The PDK used here is ASAP7 with modified .lib files: the timing, capacitance and power values were changed, while the .lef, .gds and wire RC files are unchanged. All results below are for the modified .lib, and differ from what the original PDK gives.

**src/rtl/auth_keypad_ctrl_if.sv**
```systemverilog
// Keypad authorization bus: key strobes in, status/pulse outputs back.
interface auth_keypad_ctrl_if #(
  parameter int unsigned DIGIT_W = 4,
  parameter int unsigned FAIL_W  = 2
);
  logic [DIGIT_W-1:0] digit;
  logic               digit_valid;
  logic               validate;
  logic               clear;
  logic               prog_en;
  logic               auth_status;
  logic               auth_fail;
  logic               code_updated;
  logic               locked;
  logic [FAIL_W-1:0]  fail_count;

  // Keypad / host side
  modport master (
    output digit, digit_valid, validate, clear, prog_en,
    input  auth_status, auth_fail, code_updated, locked, fail_count
  );

  // Controller side
  modport slave (
    input  digit, digit_valid, validate, clear, prog_en,
    output auth_status, auth_fail, code_updated, locked, fail_count
  );
endinterface

```
**src/rtl/auth_keypad_ctrl.sv**
```systemverilog
// Multi-digit keypad authorization controller with failure lockout,
// idle-entry timeout and in-session code reprogramming.
module auth_keypad_ctrl #(
  parameter int unsigned                    DIGIT_W        = 4,
  parameter int unsigned                    CODE_LEN       = 4,
  parameter logic [DIGIT_W*CODE_LEN-1:0]    DEFAULT_CODE   = 16'h1234,
  parameter int unsigned                    MAX_FAILS      = 3,
  parameter int unsigned                    LOCKOUT_CYCLES = 100,
  parameter int unsigned                    ENTRY_TIMEOUT  = 50
) (
  input  logic               clk,
  input  logic               reset,
  auth_keypad_ctrl_if.slave  bus
);

  localparam int unsigned BUF_W  = DIGIT_W * CODE_LEN;
  localparam int unsigned CNT_W  = $clog2(CODE_LEN + 1);
  localparam int unsigned FAIL_W = $clog2(MAX_FAILS + 1);
  localparam int unsigned LOCK_W = $clog2(LOCKOUT_CYCLES + 1);
  localparam int unsigned TMO_W  = $clog2(ENTRY_TIMEOUT + 1);

  typedef enum logic [1:0] {
    ST_IDLE    = 2'd0,
    ST_ENTRY   = 2'd1,
    ST_GRANTED = 2'd2,
    ST_LOCKED  = 2'd3
  } state_e;

  state_e              state_q, state_d;
  logic [BUF_W-1:0]    code_q, code_d;
  logic [BUF_W-1:0]    buf_q, buf_d;
  logic [CNT_W-1:0]    cnt_q, cnt_d;
  logic                ovf_q, ovf_d;
  logic [FAIL_W-1:0]   fail_q, fail_d;
  logic [TMO_W-1:0]    tmo_q, tmo_d;
  logic [LOCK_W-1:0]   lock_q, lock_d;
  logic                auth_status_q, auth_status_d;
  logic                auth_fail_q, auth_fail_d;
  logic                code_updated_q, code_updated_d;
  logic                locked_q, locked_d;

  logic                entry_full;
  logic                entry_exact;
  logic                match;
  logic [FAIL_W-1:0]   fail_inc;
  logic                reject;
  logic                clr_buf;
  logic                shift_in;

  assign entry_full  = (cnt_q == CNT_W'(CODE_LEN));
  assign entry_exact = entry_full && !ovf_q;
  assign match       = entry_exact && (buf_q == code_q);
  assign fail_inc    = fail_q + FAIL_W'(1);

  // State register and datapath flops
  always_ff @(posedge clk or negedge reset) begin
    if (!reset) begin
      state_q        <= ST_IDLE;
      code_q         <= DEFAULT_CODE;
      buf_q          <= '0;
      cnt_q          <= '0;
      ovf_q          <= 1'b0;
      fail_q         <= '0;
      tmo_q          <= '0;
      lock_q         <= '0;
      auth_status_q  <= 1'b0;
      auth_fail_q    <= 1'b0;
      code_updated_q <= 1'b0;
      locked_q       <= 1'b0;
    end else begin
      state_q        <= state_d;
      code_q         <= code_d;
      buf_q          <= buf_d;
      cnt_q          <= cnt_d;
      ovf_q          <= ovf_d;
      fail_q         <= fail_d;
      tmo_q          <= tmo_d;
      lock_q         <= lock_d;
      auth_status_q  <= auth_status_d;
      auth_fail_q    <= auth_fail_d;
      code_updated_q <= code_updated_d;
      locked_q       <= locked_d;
    end
  end

  // Next-state, entry buffer, counters and output pulses
  always_comb begin
    state_d        = state_q;
    code_d         = code_q;
    buf_d          = buf_q;
    cnt_d          = cnt_q;
    ovf_d          = ovf_q;
    fail_d         = fail_q;
    tmo_d          = tmo_q;
    lock_d         = lock_q;
    auth_fail_d    = 1'b0;
    code_updated_d = 1'b0;
    reject         = 1'b0;
    clr_buf        = 1'b0;
    shift_in       = 1'b0;

    unique case (state_q)
      ST_IDLE: begin
        tmo_d = '0;
        if (bus.clear) begin
          clr_buf = 1'b1;
        end else if (bus.validate) begin
          // An empty entry can never match
          clr_buf = 1'b1;
          reject  = 1'b1;
        end else if (bus.digit_valid) begin
          buf_d   = BUF_W'(bus.digit);
          cnt_d   = CNT_W'(1);
          ovf_d   = 1'b0;
          state_d = ST_ENTRY;
        end
      end

      ST_ENTRY: begin
        if (bus.clear) begin
          clr_buf = 1'b1;
          tmo_d   = '0;
          state_d = ST_IDLE;
        end else if (bus.validate) begin
          clr_buf = 1'b1;
          tmo_d   = '0;
          if (match) begin
            fail_d  = '0;
            state_d = ST_GRANTED;
          end else begin
            reject = 1'b1;
          end
        end else if (bus.digit_valid) begin
          shift_in = 1'b1;
          tmo_d    = '0;
        end else if (tmo_q == TMO_W'(ENTRY_TIMEOUT - 1)) begin
          // Abandoned entry: discard silently, no failure recorded
          clr_buf = 1'b1;
          tmo_d   = '0;
          state_d = ST_IDLE;
        end else begin
          tmo_d = tmo_q + TMO_W'(1);
        end
      end

      ST_GRANTED: begin
        tmo_d = '0;
        if (bus.clear) begin
          clr_buf = 1'b1;
          state_d = ST_IDLE;
        end else if (bus.validate) begin
          clr_buf = 1'b1;
          if (bus.prog_en && entry_exact) begin
            code_d         = buf_q;
            code_updated_d = 1'b1;
          end
        end else if (bus.digit_valid) begin
          shift_in = 1'b1;
        end
      end

      ST_LOCKED: begin
        tmo_d = '0;
        if (lock_q == '0) begin
          fail_d  = '0;
          state_d = ST_IDLE;
        end else begin
          lock_d = lock_q - LOCK_W'(1);
        end
      end

      default: begin
        state_d = ST_IDLE;
      end
    endcase

    // Shift a digit into the LSBs; a digit beyond a full entry flags overflow
    if (shift_in) begin
      buf_d = (buf_q << DIGIT_W) | BUF_W'(bus.digit);
      if (entry_full) begin
        ovf_d = 1'b1;
      end else begin
        cnt_d = cnt_q + CNT_W'(1);
      end
    end

    // Rejected validate: count it and lock out once the limit is reached
    if (reject) begin
      auth_fail_d = 1'b1;
      fail_d      = fail_inc;
      if (fail_inc == FAIL_W'(MAX_FAILS)) begin
        lock_d  = LOCK_W'(LOCKOUT_CYCLES - 1);
        state_d = ST_LOCKED;
      end else begin
        state_d = ST_IDLE;
      end
    end

    if (clr_buf) begin
      buf_d = '0;
      cnt_d = '0;
      ovf_d = 1'b0;
    end

    auth_status_d = (state_d == ST_GRANTED);
    locked_d      = (state_d == ST_LOCKED);
  end

  assign bus.auth_status  = auth_status_q;
  assign bus.auth_fail    = auth_fail_q;
  assign bus.code_updated = code_updated_q;
  assign bus.locked       = locked_q;
  assign bus.fail_count   = fail_q;

endmodule

```
**src/flat_wrapper.sv**
```systemverilog
// flat-port wrapper written by rule: the top's interface ports become plain ports
module auth_keypad_ctrl_flat 
#(
  parameter int unsigned                    DIGIT_W        = 4,
  parameter int unsigned                    CODE_LEN       = 4,
  parameter logic [DIGIT_W*CODE_LEN-1:0]    DEFAULT_CODE   = 16'h1234,
  parameter int unsigned                    MAX_FAILS      = 3,
  parameter int unsigned                    LOCKOUT_CYCLES = 100,
  parameter int unsigned                    ENTRY_TIMEOUT  = 50
)
  (clk, reset, bus_digit, bus_digit_valid, bus_validate, bus_clear, bus_prog_en, bus_auth_status, bus_auth_fail, bus_code_updated, bus_locked, bus_fail_count);
  auth_keypad_ctrl_if #(.DIGIT_W(DIGIT_W), .FAIL_W(2)) bus_i ();
  input  logic clk;
  input  logic reset;
  input wire logic [$bits(bus_i.digit)-1:0] bus_digit;
  input wire logic [$bits(bus_i.digit_valid)-1:0] bus_digit_valid;
  input wire logic [$bits(bus_i.validate)-1:0] bus_validate;
  input wire logic [$bits(bus_i.clear)-1:0] bus_clear;
  input wire logic [$bits(bus_i.prog_en)-1:0] bus_prog_en;
  output wire logic [$bits(bus_i.auth_status)-1:0] bus_auth_status;
  output wire logic [$bits(bus_i.auth_fail)-1:0] bus_auth_fail;
  output wire logic [$bits(bus_i.code_updated)-1:0] bus_code_updated;
  output wire logic [$bits(bus_i.locked)-1:0] bus_locked;
  output wire logic [$bits(bus_i.fail_count)-1:0] bus_fail_count;
  assign bus_i.digit = bus_digit;
  assign bus_i.digit_valid = bus_digit_valid;
  assign bus_i.validate = bus_validate;
  assign bus_i.clear = bus_clear;
  assign bus_i.prog_en = bus_prog_en;
  assign bus_auth_status = bus_i.auth_status;
  assign bus_auth_fail = bus_i.auth_fail;
  assign bus_code_updated = bus_i.code_updated;
  assign bus_locked = bus_i.locked;
  assign bus_fail_count = bus_i.fail_count;
  auth_keypad_ctrl #(.DIGIT_W(DIGIT_W), .CODE_LEN(CODE_LEN), .DEFAULT_CODE(DEFAULT_CODE), .MAX_FAILS(MAX_FAILS), .LOCKOUT_CYCLES(LOCKOUT_CYCLES), .ENTRY_TIMEOUT(ENTRY_TIMEOUT)) u_core (.clk(clk), .reset(reset), .bus(bus_i));
endmodule
```
**config.mk**
```make
export PLATFORM = asap7
export DESIGN_NAME = auth_keypad_ctrl_flat
export DESIGN_NICKNAME = d
export VERILOG_FILES = /design/src/rtl/auth_keypad_ctrl_if.sv /design/src/rtl/auth_keypad_ctrl.sv /design/src/flat_wrapper.sv
export SDC_FILE = /design/constraint.sdc
export NUM_CORES = 1
export LEC_CHECK = 0
export ABC_AREA = 1
export BC_NLDM_LIB_FILES = /design/modified/asap7sc7p5t_AO_RVT_FF_nldm_211120.lib /design/modified/asap7sc7p5t_INVBUF_RVT_FF_nldm_220122.lib /design/modified/asap7sc7p5t_OA_RVT_FF_nldm_211120.lib /design/modified/asap7sc7p5t_SIMPLE_RVT_FF_nldm_211120.lib /design/modified/asap7sc7p5t_SEQ_RVT_FF_nldm_220123.lib
export BUFFER_PORTS_ARGS = -buffer_cell BUFx4_ASAP7_75t_R
export CORE_MARGIN = 2.5
export CORE_UTILIZATION = 30
export CORNER = BC
export CTS_CLUSTER_SIZE = 12
export DETAILED_ROUTE_END_ITERATION = 6
export PLACE_DENSITY = 0.47
export SYNTH_ARGS = -nofsm -noshare
export SYNTH_HDL_FRONTEND = slang
export SYNTH_SLANG_ARGS = --single-unit
```
**constraint.sdc**
```tcl
# times in ps, capacitances in fF
create_clock -name clk -period 280 [get_ports clk]
set_clock_uncertainty 20 [all_clocks]
set_input_delay 84 -clock clk [delete_from_list [all_inputs] [get_ports clk]]
set_output_delay 84 -clock clk [all_outputs]
set_load 2 [all_outputs]
```
**asap7_excerpts/config.mk**
```make
# Some lines of asap7/config.mk
# The design's config.mk overrides what is set with ?=.
export DONT_USE_CELLS          = *x1p*_ASAP7* *xp*_ASAP7*
export DONT_USE_CELLS          += SDF* ICG*
export MIN_ROUTING_LAYER       ?= M2
export MIN_CLK_ROUTING_LAYER   ?= M4
export MAX_ROUTING_LAYER       ?= M7
```
**asap7_excerpts/tech.lef**
```lef
# Some lines of asap7/lef/asap7_tech_1x_201209.lef
LAYER M1
  TYPE ROUTING ;
  DIRECTION VERTICAL ;
  PITCH 0.036 ;
  WIDTH 0.018 ;
END M1
LAYER M2
  TYPE ROUTING ;
  DIRECTION HORIZONTAL ;
  WIDTH 0.018 ;
  PITCH 0.045 0.036 ;
END M2
LAYER M3
  TYPE ROUTING ;
  DIRECTION VERTICAL ;
  PITCH 0.036 ;
  WIDTH 0.018 ;
END M3
LAYER M4
  TYPE ROUTING ;
  DIRECTION HORIZONTAL ;
  PITCH 0.048 ;
  WIDTH 0.024 ;
END M4
LAYER M5
  TYPE ROUTING ;
  DIRECTION VERTICAL ;
  PITCH 0.048 ;
  WIDTH 0.024 ;
END M5
LAYER M6
  TYPE ROUTING ;
  DIRECTION HORIZONTAL ;
  PITCH 0.064 ;
  WIDTH 0.032 ;
END M6
LAYER M7
  TYPE ROUTING ;
  DIRECTION VERTICAL ;
  PITCH 0.064 ;
  WIDTH 0.032 ;
  TYPE ROUTING ;
  DIRECTION VERTICAL ;
END M7
# Some lines of asap7/lef/asap7sc7p5t_28_R_1x_220121a.lef
SITE asap7sc7p5t
  CLASS CORE ;
  SIZE 0.054 BY 0.270 ;
END asap7sc7p5t
```
**asap7_excerpts/setRC.tcl**
```tcl
# Some lines of asap7/setRC.tcl
# kohm/um and fF/um, for estimates until the routed wires are extracted.
set_layer_rc -layer M2 -resistance 4.62311E-02 -capacitance 1.84542E-01
set_layer_rc -layer M3 -resistance 3.63251E-02 -capacitance 1.53955E-01
set_layer_rc -layer M4 -resistance 2.03083E-02 -capacitance 1.89434E-01
set_layer_rc -layer M5 -resistance 1.93005E-02 -capacitance 1.71593E-01
set_layer_rc -layer M6 -resistance 1.18619E-02 -capacitance 1.76146E-01
set_layer_rc -layer M7 -resistance 1.25311E-02 -capacitance 1.47030E-01
set_wire_rc -signal -resistance 3.23151E-02 -capacitance 1.73323E-01
set_wire_rc -clock -resistance 5.13971E-02 -capacitance 1.44549E-01
```
**asap7_excerpts/modified/cells.lib**
```liberty
/* modified .lib (not the original values) */
/* An excerpt, not the whole library; the values are the modified ones that the flow read. It holds,
   for a selection of cell families, the type with the most instances after synthesis of run 1. It
   also covers part of the worst setup path after synthesis of run 1. Some of that path's arcs have
   their delay table, with only the index points near the path's slews and loads. Of an arc's
   conditions, only those that set its delay on the path are kept. Further tables are examples, with
   their first few index points only. Units and nominal conditions, the same in each file, are given
   once. Other cells, attributes and tables are omitted. */
/* /design/modified/asap7sc7p5t_AO_RVT_FF_nldm_211120.lib (modified) */
library (asap7sc7p5t_AO_RVT_FF_nldm_211120) {
  delay_model : table_lookup;
  capacitive_load_unit (1,ff);
  leakage_power_unit : "1pW";
  time_unit : "1ps";
  voltage_unit : "1V";
  input_threshold_pct_fall : 50;
  input_threshold_pct_rise : 50;
  nom_voltage : 0.77;
  output_threshold_pct_fall : 50;
  output_threshold_pct_rise : 50;
  slew_lower_threshold_pct_fall : 10;
  slew_lower_threshold_pct_rise : 10;
  slew_upper_threshold_pct_fall : 90;
  slew_upper_threshold_pct_rise : 90;
  lu_table_template (delay_template_7x7_x1) {
    variable_1 : input_net_transition;
    variable_2 : total_output_net_capacitance;
  }
  cell (AO21x1_ASAP7_75t_R) {
    area : 0.08748;
    leakage_power () {
      value : 92.6771;
    }
    pin (Y) {
      direction : output;
      function : "(A1 * A2) + (B)";
      timing () {
        related_pin : "A1";
        timing_sense : positive_unate;
        timing_type : combinational;
        cell_rise (delay_template_7x7_x1) {
          index_1 ("5, 10, 20");
          index_2 ("0.72, 1.44, 2.88");
          values ( \
            "14.6435, 17.345, 22.1836", \
            "15.6862, 18.392, 23.2243", \
            "17.4126, 20.1679, 25.0515" \
          );
        }
      }
    }
    pin (A1) {
      direction : input;
      capacitance : 0.688209;
    }
    pin (A2) {
      direction : input;
      capacitance : 0.703932;
    }
    pin (B) {
      direction : input;
      capacitance : 0.704254;
    }
  }
}
/* /design/modified/asap7sc7p5t_INVBUF_RVT_FF_nldm_220122.lib (modified) */
library (asap7sc7p5t_INVBUF_RVT_FF_nldm_211120) {
  lu_table_template (delay_template_7x7_x1) {
    variable_1 : input_net_transition;
    variable_2 : total_output_net_capacitance;
  }
  cell (BUFx3_ASAP7_75t_R) {
    area : 0.08748;
    pin (Y) {
      direction : output;
      function : "A";
      timing () {
        related_pin : "A";
        timing_sense : positive_unate;
        timing_type : combinational;
        cell_fall (delay_template_7x7_x1) {
          index_1 ("10, 20");
          index_2 ("5.76, 11.52");
          values ( \
            "24.6301, 31.1576", \
            "28.8266, 35.3714" \
          );
        }
      }
    }
    pin (A) {
      direction : input;
      capacitance : 0.547875;
    }
  }
  cell (BUFx6f_ASAP7_75t_R) {
    area : 0.1458;
    leakage_power () {
      value : 341.818;
    }
    pin (Y) {
      direction : output;
      function : "A";
    }
    pin (A) {
      direction : input;
      capacitance : 1.0532;
    }
  }
  cell (INVx1_ASAP7_75t_R) {
    area : 0.04374;
    leakage_power () {
      value : 59.0353;
    }
    pin (Y) {
      direction : output;
      function : "!A";
    }
    pin (A) {
      direction : input;
      capacitance : 0.574321;
    }
  }
  cell (INVx3_ASAP7_75t_R) {
    area : 0.0729;
    pin (Y) {
      direction : output;
      function : "!A";
      timing () {
        related_pin : "A";
        timing_sense : negative_unate;
        timing_type : combinational;
        cell_fall (delay_template_7x7_x1) {
          index_1 ("5, 10, 20");
          index_2 ("1.44, 2.88, 5.76");
          values ( \
            "5.80055, 7.58135, 10.897", \
            "7.17829, 9.51612, 13.2284", \
            "8.90627, 12.1084, 17.007" \
          );
        }
      }
    }
    pin (A) {
      direction : input;
      capacitance : 1.64594;
    }
  }
}
/* /design/modified/asap7sc7p5t_OA_RVT_FF_nldm_211120.lib (modified) */
library (asap7sc7p5t_OA_RVT_FF_nldm_211120) {
  lu_table_template (delay_template_7x7_x1) {
    variable_1 : input_net_transition;
    variable_2 : total_output_net_capacitance;
  }
  cell (OAI22x1_ASAP7_75t_R) {
    area : 0.1458;
    leakage_power () {
      value : 164.507;
    }
    pin (Y) {
      direction : output;
      function : "(!A1 * !A2) + (!B1 * !B2)";
      timing () {
        related_pin : "B2";
        timing_sense : negative_unate;
        timing_type : combinational;
        when : "(A1 * A2 * !B1)";
        cell_rise (delay_template_7x7_x1) {
          index_1 ("20, 40");
          index_2 ("0.72, 1.44");
          values ( \
            "12.9813, 15.1146", \
            "16.8213, 19.5672" \
          );
        }
      }
    }
    pin (A1) {
      direction : input;
      capacitance : 0.874277;
    }
    pin (A2) {
      direction : input;
      capacitance : 0.974689;
    }
    pin (B1) {
      direction : input;
      capacitance : 0.806205;
    }
    pin (B2) {
      direction : input;
      capacitance : 0.91196;
    }
  }
}
/* /design/modified/asap7sc7p5t_SIMPLE_RVT_FF_nldm_211120.lib (modified) */
library (asap7sc7p5t_SIMPLE_RVT_FF_nldm_250407) {
  lu_table_template (delay_template_7x7) {
    variable_1 : input_net_transition;
    variable_2 : total_output_net_capacitance;
  }
  power_lut_template (power_template_7x7) {
    variable_1 : input_transition_time;
    variable_2 : total_output_net_capacitance;
  }
  cell (AND2x2_ASAP7_75t_R) {
    area : 0.08748;
    cell_leakage_power : 94.1312;
    leakage_power () {
      value : 94.1312;
    }
    pin (Y) {
      direction : output;
      function : "(A * B)";
      internal_power () {
        related_pin : "B";
        rise_power (power_template_7x7) {
          index_1 ("5, 10");
          index_2 ("1.44, 2.88, 5.76");
          values ( \
            "0.433106, 0.447569, 0.461489", \
            "0.426557, 0.439198, 0.454528" \
          );
        }
      }
    }
    pin (A) {
      direction : input;
      capacitance : 0.520285;
    }
    pin (B) {
      direction : input;
      capacitance : 0.53085;
    }
  }
  cell (AND3x1_ASAP7_75t_R) {
    area : 0.08748;
    pin (Y) {
      direction : output;
      function : "(A * B * C)";
      timing () {
        related_pin : "A";
        timing_sense : positive_unate;
        timing_type : combinational;
        cell_rise (delay_template_7x7) {
          index_1 ("20, 40, 80");
          index_2 ("1.44, 2.88");
          values ( \
            "21.1046, 25.2942", \
            "24.3375, 28.6351", \
            "28.9074, 33.1597" \
          );
        }
      }
    }
    pin (A) {
      direction : input;
      capacitance : 0.601056;
    }
    pin (B) {
      direction : input;
      capacitance : 0.563451;
    }
    pin (C) {
      direction : input;
      capacitance : 0.593784;
    }
  }
  cell (NAND2x1_ASAP7_75t_R) {
    area : 0.08748;
    cell_leakage_power : 88.3576;
    leakage_power () {
      value : 88.3576;
    }
    pin (Y) {
      direction : output;
      function : "(!A) + (!B)";
      timing () {
        related_pin : "A";
        timing_sense : negative_unate;
        timing_type : combinational;
        cell_rise (delay_template_7x7) {
          index_1 ("5, 10");
          index_2 ("0.72, 1.44");
          values ( \
            "12.4855, 15.7091", \
            "15.1243, 18.3672" \
          );
        }
      }
    }
    pin (A) {
      direction : input;
      capacitance : 1.15451;
    }
    pin (B) {
      direction : input;
      capacitance : 1.15619;
    }
  }
  cell (NOR2x1_ASAP7_75t_R) {
    area : 0.08748;
    cell_leakage_power : 45.4142;
    leakage_power () {
      value : 45.4142;
    }
    pin (Y) {
      direction : output;
      function : "(!A * !B)";
      internal_power () {
        related_pin : "B";
        rise_power (power_template_7x7) {
          index_1 ("5, 10, 20");
          index_2 ("0.72, 1.44");
          values ( \
            "0.419599, 0.429296", \
            "0.408818, 0.41686", \
            "0.406913, 0.410993" \
          );
        }
      }
    }
    pin (A) {
      direction : input;
      capacitance : 0.882446;
    }
    pin (B) {
      direction : input;
      capacitance : 0.894394;
    }
  }
  cell (NOR2x2_ASAP7_75t_R) {
    area : 0.1458;
    pin (Y) {
      direction : output;
      function : "(!A * !B)";
      timing () {
        related_pin : "B";
        timing_sense : negative_unate;
        timing_type : combinational;
        cell_fall (delay_template_7x7) {
          index_1 ("40, 80");
          index_2 ("5.76, 11.52");
          values ( \
            "24.7635, 35.33", \
            "32.0083, 45.9503" \
          );
        }
      }
    }
    pin (A) {
      direction : input;
      capacitance : 1.70773;
    }
    pin (B) {
      direction : input;
      capacitance : 1.80353;
    }
  }
  cell (OR4x1_ASAP7_75t_R) {
    area : 0.10206;
    cell_leakage_power : 132.483;
    leakage_power () {
      value : 132.483;
    }
    pin (Y) {
      direction : output;
      function : "(A) + (B) + (C) + (D)";
      timing () {
        related_pin : "A";
        timing_sense : positive_unate;
        timing_type : combinational;
        cell_rise (delay_template_7x7) {
          index_1 ("5, 10");
          index_2 ("0.72, 1.44, 2.88");
          values ( \
            "16.4126, 19.8014, 26.1568", \
            "18.7577, 22.1506, 28.5245" \
          );
        }
      }
    }
    pin (A) {
      direction : input;
      capacitance : 0.584668;
    }
    pin (B) {
      direction : input;
      capacitance : 0.546144;
    }
    pin (C) {
      direction : input;
      capacitance : 0.544977;
    }
    pin (D) {
      direction : input;
      capacitance : 0.561094;
    }
  }
  cell (TIEHIx1_ASAP7_75t_R) {
    area : 0.04374;
    cell_leakage_power : 1.34051;
    leakage_power () {
      value : 1.34051;
    }
    pin (H) {
      direction : output;
      function : "1";
    }
  }
  cell (XOR2x2_ASAP7_75t_R) {
    area : 0.16038;
    cell_leakage_power : 217.654;
    leakage_power () {
      value : 217.654;
    }
    pin (Y) {
      direction : output;
      function : "(A * !B) + (!A * B)";
      timing () {
        related_pin : "A";
        timing_sense : non_unate;
        timing_type : combinational;
        cell_rise (delay_template_7x7) {
          index_1 ("5, 10, 20");
          index_2 ("1.44, 2.88, 5.76");
          values ( \
            "38.727, 43.0612, 50.4393", \
            "41.187, 45.5281, 52.9048", \
            "45.4653, 49.81, 57.1913" \
          );
        }
      }
    }
    pin (A) {
      direction : input;
      capacitance : 0.776744;
    }
    pin (B) {
      direction : input;
      capacitance : 0.843757;
    }
  }
}
/* /design/modified/asap7sc7p5t_SEQ_RVT_FF_nldm_220123.lib (modified) */
library (asap7sc7p5t_SEQ_RVT_FF_nldm_220123) {
  lu_table_template (delay_template_7x7) {
    variable_1 : input_net_transition;
    variable_2 : total_output_net_capacitance;
  }
  power_lut_template (passive_power_template_7x1) {
    variable_1 : input_transition_time;
  }
  cell (DFFASRHQNx1_ASAP7_75t_R) {
    area : 0.37908;
    leakage_power () {
      value : 240.245;
    }
    pin (QN) {
      direction : output;
      function : "IQN";
      timing () {
        related_pin : "CLK";
        timing_sense : non_unate;
        timing_type : rising_edge;
        cell_rise (delay_template_7x7) {
          index_1 ("5, 10");
          index_2 ("1.44, 2.88, 5.76");
          values ( \
            "61.5232, 70.3842, 85.0948", \
            "63.8415, 72.7068, 87.4143" \
          );
        }
      }
    }
    pin (CLK) {
      direction : input;
      capacitance : 0.483026;
      internal_power () {
        when : "(!D * !RESETN * !SETN * !QN)";
        rise_power (passive_power_template_7x1) {
          index_1 ("5, 10, 20");
          values ( \
            "0.357915, 0.352736, 0.34772" \
          );
        }
      }
    }
    pin (D) {
      direction : input;
      capacitance : 0.598492;
    }
    pin (RESETN) {
      direction : input;
      capacitance : 0.770793;
    }
    pin (SETN) {
      direction : input;
      capacitance : 1.11788;
    }
    ff (IQN,IQNN) {
      clear : "!SETN";
      clocked_on : "CLK";
      next_state : "!D";
      preset : "!RESETN";
    }
  }
}
```
The following results are with the modified .lib, not the original.
# Yosys cells after proc, flatten, opt, wreduce, memory -nomap -nowiden
# Cells that the tools add are included.
dict set report classes {
  addsub 4
  mul 0
  n_div 0
  order_cmp 0
  n_eq_ne 15
  shift 0
  n_mux 69
  n_bitwise 2
  reduce_logical 15
}
# cell n
set op_table {}
lappend op_table {{2-to-1 mux 16 bit} 6}
lappend op_table {{2-to-1 mux 2 bit} 17}
lappend op_table {{2-to-1 mux 7 bit} 4}
lappend op_table {{2-to-1 mux 1 bit} 26}
lappend op_table {{2-to-1 mux 6 bit} 4}
lappend op_table {{2-to-1 mux 3 bit} 7}
lappend op_table {{equality test 16 bit} 1}
lappend op_table {{OR 16 x 4 -> 16 bit} 1}
lappend op_table {{!= test 3 x 1 -> 1 bit, second input constant} 4}
lappend op_table {{one-hot mux 6 bit (2 select lines)} 1}
lappend op_table {{equality test 2 bit, second input constant} 5}
lappend op_table {{nonzero test 3 bit} 3}
lappend op_table {{one-hot mux 2 bit (4 select lines)} 1}
lappend op_table {{AND reduction 4 bit} 2}
lappend op_table {{zero test 7 bit} 1}
lappend op_table {{subtractor 7 x 1 -> 7 bit, second input constant} 1}
lappend op_table {{adder 6 x 1 -> 6 bit, second input constant} 1}
lappend op_table {{equality test 6 bit, second input constant} 1}
lappend op_table {{!= test 3 x 2 -> 1 bit, second input constant} 2}
lappend op_table {{AND reduction 5 bit} 1}
lappend op_table {{one-hot mux 1 bit (2 select lines)} 2}
lappend op_table {{one-hot mux 2 bit (2 select lines)} 1}
lappend op_table {{OR reduction 2 bit} 2}
lappend op_table {{adder 3 x 1 -> 3 bit, second input constant} 1}
lappend op_table {{8 further kinds} 10}
dict set report word_totals {
  reg_bits 57
  latchBits 0
  ram_bits 0
  rom_bits 0
  inputBits 10
  output_inout_bits 6
  word_cells 117
  n_memories 0
}

# Longest topological paths before layout
# Gate-level depths: netlist of run 1.
dict set report logic_depth {
  depth_word 9
  depth_mapped 8
  ltp_nobuf 8
}

# Least setup slack after synthesis of run 1
# Ideal clock, no wire load.
dict set report synth_timing {
  path_type {reg-to-reg}
  from {register u_core.state_q[0]}
  to {register u_core.buf_q[10]}
  setup_time_ps 24.0
  t_arrival_ps 232.6
  required_ps 236.0
  path_slack_ps 3.5
  path_stages_with_launch 8
  path_buffers 1
  period_less_slack_ps 276.5
  path_cell_list {DFFASRHQNx1 -> NOR2x2 -> INVx2 -> AND3x1 -> AND2x2 -> INVx3 -> BUFx3 -> OAI22x1}
}
dict set report synth_between {
  elab_chain_len 5
  elab_cells_between_ends 14
  classes_between {eq/ne (4); mux (4); reduce/logical (6)}
}
# item line
set synth_rtl {}
lappend synth_rtl {{start, declared} auth_keypad_ctrl.sv:29} ;# state_e state_q, state_d;
lappend synth_rtl {{start signal, assigned} auth_keypad_ctrl.sv:71} ;# state_q <= state_d;
lappend synth_rtl {{equality test 2 bit (tied with other cells)} auth_keypad_ctrl.sv:102} ;# unique case (state_q)
lappend synth_rtl {{OR reduction 2 bit (no source line)} --}
lappend synth_rtl {{one-hot mux 1 bit (2 select lines) / 2-to-1 mux 1 bit (equally long branches)} --}
lappend synth_rtl {{!= test 3 x 1 -> 1 bit (no source line) (tied with other cells)} --}
lappend synth_rtl {{AND reduction 4 bit (no source line) / 2-to-1 mux 16 bit (equally long branches)} --}
lappend synth_rtl {{end signal, assigned} auth_keypad_ctrl.sv:73} ;# buf_q <= buf_d;
lappend synth_rtl {{end, declared} auth_keypad_ctrl.sv:31} ;# logic [BUF_W-1:0] buf_q, buf_d;
# Parallel ways exist; a longest one is shown, timed or not.
# A chain may end at the register's enable or synchronous reset.

# Worst setup path in the final report of run 1
dict set report layout_timing {
  from {register u_core.state_q[1]}
  to {register u_core.code_q[9]}
}
dict set report layout_between {
  elab_chain_len 2
}
# item line
set layout_rtl {}
lappend layout_rtl {{equality test 2 bit} auth_keypad_ctrl.sv:102}
lappend layout_rtl {{AND reduction 4 bit (no source line)} --}
lappend layout_rtl {{end signal, assigned} auth_keypad_ctrl.sv:72} ;# code_q <= code_d;
lappend layout_rtl {{end, declared} auth_keypad_ctrl.sv:30} ;# logic [BUF_W-1:0] code_q, code_d;
# Every way passes these cells.

# Use of the excerpt's cells after synthesis of run 1
# lib_cell n total_area_um2
set synth_cell_usage {}
lappend synth_cell_usage {DFFASRHQNx1 57 21.608}
lappend synth_cell_usage {NOR2x1 47 4.112}
lappend synth_cell_usage {AND2x2 45 3.937}
lappend synth_cell_usage {INVx1 37 1.618}
lappend synth_cell_usage {OAI22x1 25 3.645}
lappend synth_cell_usage {AND3x1 24 2.100}
lappend synth_cell_usage {AO21x1 22 1.925}
lappend synth_cell_usage {NAND2x1 8 0.700}
lappend synth_cell_usage {XOR2x2 4 0.642}
lappend synth_cell_usage {BUFx6f 3 0.437}
lappend synth_cell_usage {NOR2x2 3 0.437}
lappend synth_cell_usage {BUFx3 2 0.175}
lappend synth_cell_usage {INVx3 2 0.146}
lappend synth_cell_usage {OR4x1 1 0.102}
lappend synth_cell_usage {TIEHIx1 1 0.044}
lappend synth_cell_usage {{types not in the excerpt (12)} 49 5.540}
lappend synth_cell_usage {{all cells} 330 47.166}

# Cell delays on the worst setup path before layout of run 1
# Ideal clock, no wire load.
dict set report synth_path_start {
  path_type {reg-to-reg}
  launch_clk_at_ps 0.0
}
# lib_cell pins edges input_transition_ps fanout load_fF arc_delay_ps t_out_ps
set synth_arcs {}
lappend synth_arcs {DFFASRHQNx1 CLK->QN rise->rise 0.0 5 4.89 78.3 78.3}
lappend synth_arcs {NOR2x2 B->Y rise->fall 59.1 8 6.42 29.6 107.9}
lappend synth_arcs {INVx2 A->Y fall->rise 35.8 6 3.85 23.8 131.7}
lappend synth_arcs {AND3x1 A->Y rise->rise 29.1 3 2.30 25.1 156.8}
lappend synth_arcs {AND2x2 A->Y rise->rise 17.4 2 2.85 18.2 175.1}
lappend synth_arcs {INVx3 A->Y rise->fall 11.9 6 5.08 13.0 188.1}
lappend synth_arcs {BUFx3 A->Y fall->fall 16.4 10 9.00 31.0 219.1}
lappend synth_arcs {OAI22x1 B2->Y fall->rise 24.6 1 0.60 13.5 232.6}
dict set report synth_path_end {
  t_arrival_ps 232.6
  required_ps 236.0
  path_slack_ps 3.5
}

The following results are with the modified .lib, not the original.
==> impl_metrics.toml, run 1 <==
[sta]
max_slew.worst_pin.slew_ps = 116
rsz0062_at_grt = "true"
post-route-period-util_pct = 96.8
max_freq_mhz = 3690
holdWs_ps = 8.23
slew_viol_final = 0
period_needed_ps = 271
finalHoldViolCount = 0
slew_headroom_pct = 63.8
setup_viol = 0

[routing]
drtIter0Drc = 55
viasPerCell = 5.56
drt_wl_total_um = 872
vias = 3041
dr.pass1.iters = 2
ant_nets = 0
route.m4.wl_um = 46
wl_m3_um = 402
highest_layer = "M5"
wl_per_cell_um = 1.59
drcViolationCount = 0
wirelength_m2_um = 390

[synth]
yosys_warnings = 1
yosysTopAreaCell = "DFFASRHQNx1"
synth_area_leaders = "DFFASRHQNx1 (46%), NOR2x1 (8.7%), AND2x2 (8.3%), OAI22x1 (7.7%), AND3x1 (4.5%)"
yosysUniqueCellTypes = 27
avgSynthCellArea_um2 = 0.143
syn-cell-area_um2 = 47.2
synth_seq_cells = 57
syn_inst = 330
synth_top_area_share_pct = 45.8
ys_seq_area_share_pct = 45.8

[global_routing]
grt_first_pass_wirelength_um = 1440
grt_remaining_overflow = 0
grt_start_max_net_pins = 40
grt.total_usage_pct = 3.73
grt_pass1_vias = 2975

[placed_design]
post-place-cells = 525
dp_hpwl_um = 682
port_buffers = 15
gp_congestion = 0.524
placed_area_um2 = 56.8

[cts]
h-tree-depth = 3
cts.sinks = 57
cts_tree = "built"
clock_path_buffers = 2
cts_root_buf = "BUFx4"
path_clk_slew_ps = 19
clk_latency_ps = 61
cts_made_buffers = 9

[outcome]
status = "finished, final reports clean"

[cells_and_area]
drive_above_1_share_pct = 31.5
fillers = 793
diodes = 0
nets = 463
instances_no_fill = 547
syn_to_final_growth_pct = 25.5
design_area_um2 = 59.2

[critical_path]
path_buf_inv = 2
worst-path-max-fanout = 12
crit_family = "flip-flops"
setup.worst_path.end_class = "register"
start_kind = "register"
critPathKind = "reg -> reg"
path_cells = "BUFx3, OR4x1, NOR2x2, INVx3, AOI21x1"
ff2ff_setup_slack_ps = 9
critPathRequiredTime_ps = 301
cpPeakStageDelay_ps = 82
worst_path_max_delay_cell = "DFFASRHQNx1"
cp_data_arrival_time_ps = 292

[hold_path]
hold_class = "in -> async"

[floorplanning]
num_io_pins = 16
rows = 45
dieArea_um2 = 308
start_util_pct = 31.1
core_area_um2 = 152
die_height_um = 17.5
die_w_um = 17.5

[pwr]
power.density_nw_per_um2 = 11200
p_leak_nw = 40.9
ir_drop_mv = 2.97

[job]
drv_cap = 0
==> state kept, by name, summed over array words and instances, names as in the netlist <==
register / count
u_core.bus.auth_status: 1
u_core.code_q: 16
u_core.cnt_q: 3
u_core.lock_q: 7
u_core.tmo_q: 6
u_core.bus.code_updated: 1
u_core.bus.fail_count: 2
u_core.bus.auth_fail: 1
u_core.bus.locked: 1
u_core.ovf_q: 1
u_core.buf_q: 16
u_core.state_q: 2
==> synthesized netlist by cell type <==
cell         instances
OA21x2               3
XNOR2x2              1
NAND2x1              8
TIEHIx1              1
XOR2x2               4
INVx2                5
INVx3                2
OAI21x1             10
AOI21x1             16
OR2x2                1
BUFx3                2
BUFx6f               3
AO21x1              22
OR4x1                1
NOR2x2               3
AND5x1               1
BUFx2                1
NOR3x1               5
NAND2x2              1
NOR2x1              47
DFFASRHQNx1         57
OAI22x1             25
AND2x2              45
BUFx4f               1
AND4x1               4
AND3x1              24
INVx1               37
==> layout make-up <==
cell class | instances | area, um^2 | area share (%)
multi-input combinational | 222 | 22.8 | 38.5
tie | 57 | 2.49 | 4.21
timing repair buffer | 62 | 6.02 | 10.2
sequential | 57 | 21.6 | 36.5
clock buffer | 15 | 1.57 | 2.66
inverter | 44 | 2.08 | 3.52
tap | 90 | 2.62 | 4.43
==> cell families (layout without fill, tap and decap cells) <==
group | count (synthesis) | in the layout | synth area share (%)
and+or+nand+nor | 140 | 140 | 27.4
xor gates and xnor gates | 5 | 5 | 1.70
buffers and inverters | 51 | 121 | 6.06
AOI/OAI and AO/OA | 76 | 77 | 18.9
DFF | 57 | 57 | 45.8
other | 1 | 57 | 0.0927
==> stage by stage <==
step	TNS, ps	total power, mW	setup slack [ps]	util, %
3_3_place_gp	-223	0.475	-14.7	37.5
2_1_floorplan	0	0.419	3.48	-
4_1_cts	0	0.660	1.42	38.7
6_report	0	0.665	8.87	39.0
3_5_place_dp	-227	0.476	-16.0	37.5
5_1_grt	-1.69	0.700	-1.51	39.0
==> layout by cell type, fill, tap and decap left out, drive strengths merged <==
cell / count
AND2: 45
AND3: 24
AND4: 4
AND5: 1
AO21: 22
AOI21: 16
BUF: 77
DFFASRHQN: 57
INV: 44
NAND2: 9
NOR2: 50
NOR3: 5
OA21: 3
OAI21: 11
OAI22: 25
OR2: 1
OR4: 1
TIEHI: 57
XNOR2: 1
XOR2: 4
==> layer usage <==
layer / up-vias / GRT usage [%]
M6: 0 / 0
M2: 1677 / 8.57
M7: - / 0
M1: 1274 / -
M5: 0 / 1.74
M4: 21 / 1.23
M3: 69 / 6.76
==> worst paths after layout <==
check,from,endpoint,depth (start not counted)
hold reg to reg,u_core.buf_q[14],u_core.buf_q[14],1
setup reg to reg,u_core.state_q[1],u_core.code_q[9],5
min in group clk,bus_digit_valid,u_core.tmo_q[0],3
max in group asynchronous,reset,u_core.buf_q[5],2
setup / recovery,u_core.state_q[1],u_core.code_q[9],5
hold / removal,reset,u_core.bus.auth_fail,1
==> where the power goes <==
group	internal [mW]	switching, mW
clock network	0.0805	0.0991
registers	0.263	0.0199
logic	0.0872	0.116
total	0.431	0.235
==> timing repair <==
item | CTS | global route
pin swaps | 0 | 1
gates resized for setup | 2 | 4
setup buffers | 2 | 4
gates cloned | 0 | 1
setup endpoints to repair | 2 | 16
hold buffers | 0 | 0
Power figures use the tool's default switching activity.
==> run 2: changes to the inputs <==
--- a/config.mk
+++ b/config.mk
@@ -14,6 +14,7 @@
 export CTS_CLUSTER_SIZE = 12
 export DETAILED_ROUTE_END_ITERATION = 6
 export PLACE_DENSITY = 0.47
+export SETUP_SLACK_MARGIN = 30.0
 export SYNTH_ARGS = -nofsm -noshare
 export SYNTH_HDL_FRONTEND = slang
 export SYNTH_SLANG_ARGS = --single-unit
The following results are with the modified .lib, not the original.
==> run 2 against run 1 <==
Final area up 11%. Count of clock-buffer cells in the layout fell by 1. Register-to-register slack better by 8 ps. Critical path type is now reg -> out.
==> impl_metrics.toml, run 2 (synthesis gave the netlist of run 1 again) <==
[outcome]
status = "finished, final reports clean"

[cells_and_area]
final_common_cell = "BUFx3"
final_cell_mix = "BUFx3 (71), DFFASRHQNx1 (57), TIEHIx1 (57), NOR2x1 (44), AND2x2 (35)"
syn_to_final_growth_pct = 39.5
top_regs = "u_core.buf_q (16), u_core.code_q (16), u_core.lock_q (7)"
multiInputGateArea_um2 = 24.2
nets = 505
final-seq-area_um2 = 21.6
diodes = 0
drive_above_1_share_pct = 40.4
fillers = 825

[floorplanning]
die_height_um = 17.5
dieArea_um2 = 308
start_util_pct = 31.1
die_w_um = 17.5
core_area_um2 = 152
num_io_pins = 16
rows = 45

[sta]
rsz0062_at_grt = "true"
finalHoldViolCount = 0
max_slew.worst_pin.slew_ps = 106
setup_viol = 0
slew_headroom_pct = 66.8
max_freq_mhz = 3690
finalSetupTns_ps = 0
period_needed_ps = 271
setup_ws_ps = 9.09
slew_viol_final = 0
post-route-period-util_pct = 96.8

[routing]
route.m4.wl_um = 50
wl_per_cell_um = 1.67
drcViolationCount = 0
drtIter0Drc = 18
wl_m3_um = 470
viasPerCell = 5.68
dr.pass1.iters = 3
drt_wl_total_um = 981
wirelength_m2_um = 431
ant_nets = 0
vias = 3339

[cts]
clock_path_buffers = 2
cts_root_buf = "BUFx4"
clk_latency_ps = 62
h-tree-depth = 3
cts_hold_repair.buffers = 0
cts_tree = "built"
cts.sinks = 57
path_clk_slew_ps = 19
cts_made_buffers = 9

[critical_path]
critPathRequiredTime_ps = 176
ff2ff_setup_slack_ps = 17
setup.worst_path.end_class = "output port"
worst-path-max-fanout = 2
critPathKind = "reg -> out"
start_kind = "register"
cp_data_arrival_time_ps = 167

[global_routing]
grt_remaining_overflow = 0
grt_pass1_vias = 3073
grt_first_pass_wirelength_um = 1530
grt_start_max_net_pins = 42
grt.total_usage_pct = 3.96

[placed_design]
gp_congestion = 0.530
dp_hpwl_um = 688
pre_cts_ws_ps = -14.3
port_buffers = 15

[hold_path]
hold_class = "in -> async"

[job]
drv_cap = 0

[pwr]
power.density_nw_per_um2 = 10700
p_leak_nw = 54.3
ir_drop_mv = 2.55
## run 2: cell count changes in the layout (fill, tap and decap cells not counted), moves of 4 or more
cell     change
AND2x4      +10
NAND2x2      +5
INVx1        -4
BUFx12f      +4
BUFx6f       +9
AND2x2      -10
BUFx3       +29
NAND2x1      -5
BUFx4        -6
BUFx4f       +4
## run 2: final timing paths
kind | start | endpoint | depth (start not counted)
min in group clk | bus_digit_valid | u_core.tmo_q[0] | 3
worst max register to register | u_core.state_q[0] | u_core.code_q[3] | 7
worst min register to register | u_core.code_q[4] | u_core.code_q[4] | 1
max in group asynchronous | reset | u_core.bus.fail_count[0] | 2
worst max-delay path | u_core.bus.fail_count[0] | bus_fail_count[0] | 2
worst min-delay path | reset | u_core.buf_q[5] | 1
## run 2: routing by layer
layer	global-route usage (%)	vias to the layer above	part of all wire (%)
M7	0	-	0
M6	0	0	0
M5	1.62	0	3.0
M4	1.29	24	5.1
M3	7.41	99	48
M2	9.00	1859	44
M1	-	1357	-
## run 2: what timing repair did
action	4_1_cts	5_1_grt
pin swaps	16	26
setup buffers	30	23
endpoints found under the setup margin	57	58
gates cloned	1	1
resized for setup	30	23
## run 2: critical path, stage by stage, from the launching register on
cell	delay (ps)
DFFASRHQNx1	69
INVx2	16
BUFx6f	20
## run 2: metrics by stage
step	hold slack [ps]	util, %	area, um^2	power [mW]	instances
2_1_floorplan	24.8	-	50.4	0.424	386
4_1_cts	11.0	41.2	62.5	0.692	564
3_5_place_dp	37.1	37.5	56.8	0.476	519
5_1_grt	9.05	43.4	65.8	0.735	588
3_3_place_gp	36.3	37.5	56.8	0.475	519
6_report	11.1	43.4	65.8	0.704	588
## run 2: layout make-up
type | count | share of cell area (%)
Tap cell | 90 | 3.99
Inverter | 44 | 3.59
Timing Repair Buffer | 103 | 16.5
Sequential cell | 57 | 32.8
Tie cell | 57 | 3.79
Timing Repair inverter | 1 | 0.222
Clock buffer | 14 | 2.30
Multi-Input combinational cell | 222 | 36.8
## run 2: report_power, final
| part | total (mW) | switching [mW] | internal, mW |
|---|---|---|---|
| clock | 0.180 | 0.102 | 0.0778 |
| combinational | 0.246 | 0.138 | 0.108 |
| sequential | 0.279 | 0.0156 | 0.263 |
| total | 0.704 | 0.255 | 0.449 |
==> run 3: changes to the inputs <==
--- a/config.mk
+++ b/config.mk
@@ -7,13 +7,13 @@
 export LEC_CHECK = 0
 export ABC_AREA = 1
 export BC_NLDM_LIB_FILES = /design/modified/asap7sc7p5t_AO_RVT_FF_nldm_211120.lib /design/modified/asap7sc7p5t_INVBUF_RVT_FF_nldm_220122.lib /design/modified/asap7sc7p5t_OA_RVT_FF_nldm_211120.lib /design/modified/asap7sc7p5t_SIMPLE_RVT_FF_nldm_211120.lib /design/modified/asap7sc7p5t_SEQ_RVT_FF_nldm_220123.lib
-export BUFFER_PORTS_ARGS = -buffer_cell BUFx4_ASAP7_75t_R
 export CORE_MARGIN = 2.5
-export CORE_UTILIZATION = 30
+export CORE_UTILIZATION = 55
 export CORNER = BC
 export CTS_CLUSTER_SIZE = 12
 export DETAILED_ROUTE_END_ITERATION = 6
-export PLACE_DENSITY = 0.47
+export DONT_BUFFER_PORTS = 1
+export PLACE_DENSITY = 0.74
 export SETUP_SLACK_MARGIN = 30.0
 export SYNTH_ARGS = -nofsm -noshare
 export SYNTH_HDL_FRONTEND = slang
The following results are with the modified .lib, not the original.
==> run 3 against run 2 <==
Fmax rose by 2.2%. Final area down 6.2%. Sequential share of layout area is 2.2 points higher. Core utilization rose by 32 points. Worst hold slack lost 3.7 ps. Highest routed layer unchanged.
==> impl_metrics.toml, run 3 (synthesis gave the netlist of run 1 again) <==
[placed_design]
placed_area_um2 = 53.0
dp_hpwl_um = 600
port_buffers = 0
gp_congestion = 0.552
post-place-cells = 464

[sta]
holdWs_ps = 7.42
setup_viol = 0
finalSetupTns_ps = 0
post-route-period-util_pct = 94.7
max_freq_mhz = 3770
slew_headroom_pct = 19.4
rsz0062_at_grt = "true"
finalHoldViolCount = 0
max_slew.worst_pin.slew_ps = 258
slew_viol_final = 0
period_needed_ps = 265

[cells_and_area]
drive_above_1_share_pct = 36.6
final_cell_mix = "DFFASRHQNx1 (57), TIEHIx1 (57), BUFx3 (50), NOR2x1 (44), AND2x2 (40)"
fillers = 388
design_area_um2 = 61.7
nets = 470
syn_to_final_growth_pct = 30.8
final_util_pct = 75.4
top_regs = "u_core.buf_q (16), u_core.code_q (16), u_core.lock_q (7)"
instances_no_fill = 531
diodes = 0

[routing]
dr.pass1.iters = 4
drt_wl_total_um = 924
drtIter0Drc = 66
viasPerCell = 6.39
vias = 3393
drcViolationCount = 0
ant_nets = 0
wl_per_cell_um = 1.74

[outcome]
status = "finished, final reports clean"

[global_routing]
grt_start_max_net_pins = 58
grt.total_usage_pct = 5.19
grt_first_pass_wirelength_um = 1410
grt_remaining_overflow = 0
grt_pass1_vias = 3000

[critical_path]
critPathRequiredTime_ps = 300
critPathKind = "reg -> reg"
ff2ff_setup_slack_ps = 15
r2r_end = "u_core.lock_q[1]"
r2r_cells = 6
cp_data_arrival_time_ps = 285
worst-path-max-fanout = 5
setup.worst_path.end_class = "register"
rr_startpoint = "u_core.code_q[3]"
start_kind = "register"

[pwr]
pwr-share-comb_pct = 30.3
p_leak_nw = 48.2
sequentialPowerShare_pct = 39.5
power_switching_uw = 264
internal_power_uw = 452
p_sw_share_pct = 36.8
power.density_nw_per_um2 = 11600
clkPwrFrac_pct = 30.2
ir_drop_mv = 4.01

[floorplanning]
rows = 33
num_io_pins = 16
start_util_pct = 57.7
die_w_um = 14.3
core_area_um2 = 81.8
dieArea_um2 = 203
die_height_um = 14.3

[cts]
cts_tree = "built"
path_clk_slew_ps = 32
cts_made_buffers = 9
clk_latency_ps = 61
clock_path_buffers = 2
cts_root_buf = "BUFx2"
cts.sinks = 57
h-tree-depth = 3

[hold_path]
whs_path_depth = 3
holdPathEnd = "u_core.bus.auth_fail"
hold_class = "in -> reg"
min-delay-start = "bus_clear"

[job]
drv_cap = 0
-- run 3: cell types whose count changed in the layout (fill, tap and decap cells not counted), moves of 6 or more --
cell and delta:
BUFx3 -21, BUFx4 -18, BUFx2 +11, INVx2 +6
-- run 3: per-stage QoR --
stage | total power [mW] | setup WS, ps
after global routing | 0.738 | 9.24
after detailed placement | 0.443 | 6.39
after CTS | 0.691 | 17.6
after floorplan | 0.424 | 11.5
after global placement | 0.440 | 11.1
final | 0.715 | 14.8
-- run 3: area by class of cell --
cell class	instances	area [um^2]	share of cell area, %
Tie cell	57	2.49	4.04
Clock inverter	2	0.160	0.260
Timing Repair Buffer	68	7.12	11.5
Multi-Input combinational cell	223	24.1	39.1
Tap cell	66	1.92	3.12
Inverter	44	2.42	3.92
Clock buffer	14	1.87	3.03
Sequential cell	57	21.6	35.0
-- run 3: worst max-delay path, stage by stage, from the launching register on --
cell	delay (ps)
DFFASRHQNx1	75
XOR2x2	54
NOR2x1	10
AND3x1	16
AOI21x1	22
OAI21x1	25
NAND2x1	22
-- run 3: how the worst max path moves through the flow --
stage,endpoint,from
3_5_place_dp,u_core.code_q[1],u_core.state_q[0]
5_1_grt,u_core.state_q[0],u_core.code_q[3]
2_1_floorplan,u_core.code_q[15],u_core.state_q[0]
4_1_cts,bus_fail_count[0],u_core.bus.fail_count[0]
3_3_place_gp,u_core.state_q[1],u_core.code_q[2]
6_report,u_core.lock_q[1],u_core.code_q[3]
-- run 3: layer usage --
layer  wire [um]  track usage (%)  vias to the layer above  part of all wire [%]
M2           331             11.5                     1865                    36
M5            27             1.91                        0                   2.9
M1             -                -                     1289                     -
M4            96             1.40                       22                    10
M6             0                0                        0                     0
M7             0                0                        -                     0
M3           468             10.4                      217                    51
-- run 3: power by group through the flow --
| stage | combinational, mW | clock (mW) | sequential (mW) |
|---|---|---|---|
| floorplan | 0.131 | 0 | 0.293 |
| global placement | 0.146 | 0 | 0.294 |
| detailed placement | 0.148 | 0 | 0.295 |
| CTS | 0.193 | 0.216 | 0.282 |
| global route | 0.226 | 0.228 | 0.284 |
| finish | 0.217 | 0.216 | 0.283 |
-- run 3: repair_timing --
| action | CTS | global route |
|---|---|---|
| gates cloned | 1 | 3 |
| hold endpoints to repair | 57 | 1 |
| resized for setup | 22 | 22 |
| setup endpoints to repair | 46 | 57 |
| hold buffers | 1 | 1 |
| setup buffers | 28 | 17 |
| pin swaps | 16 | 25 |
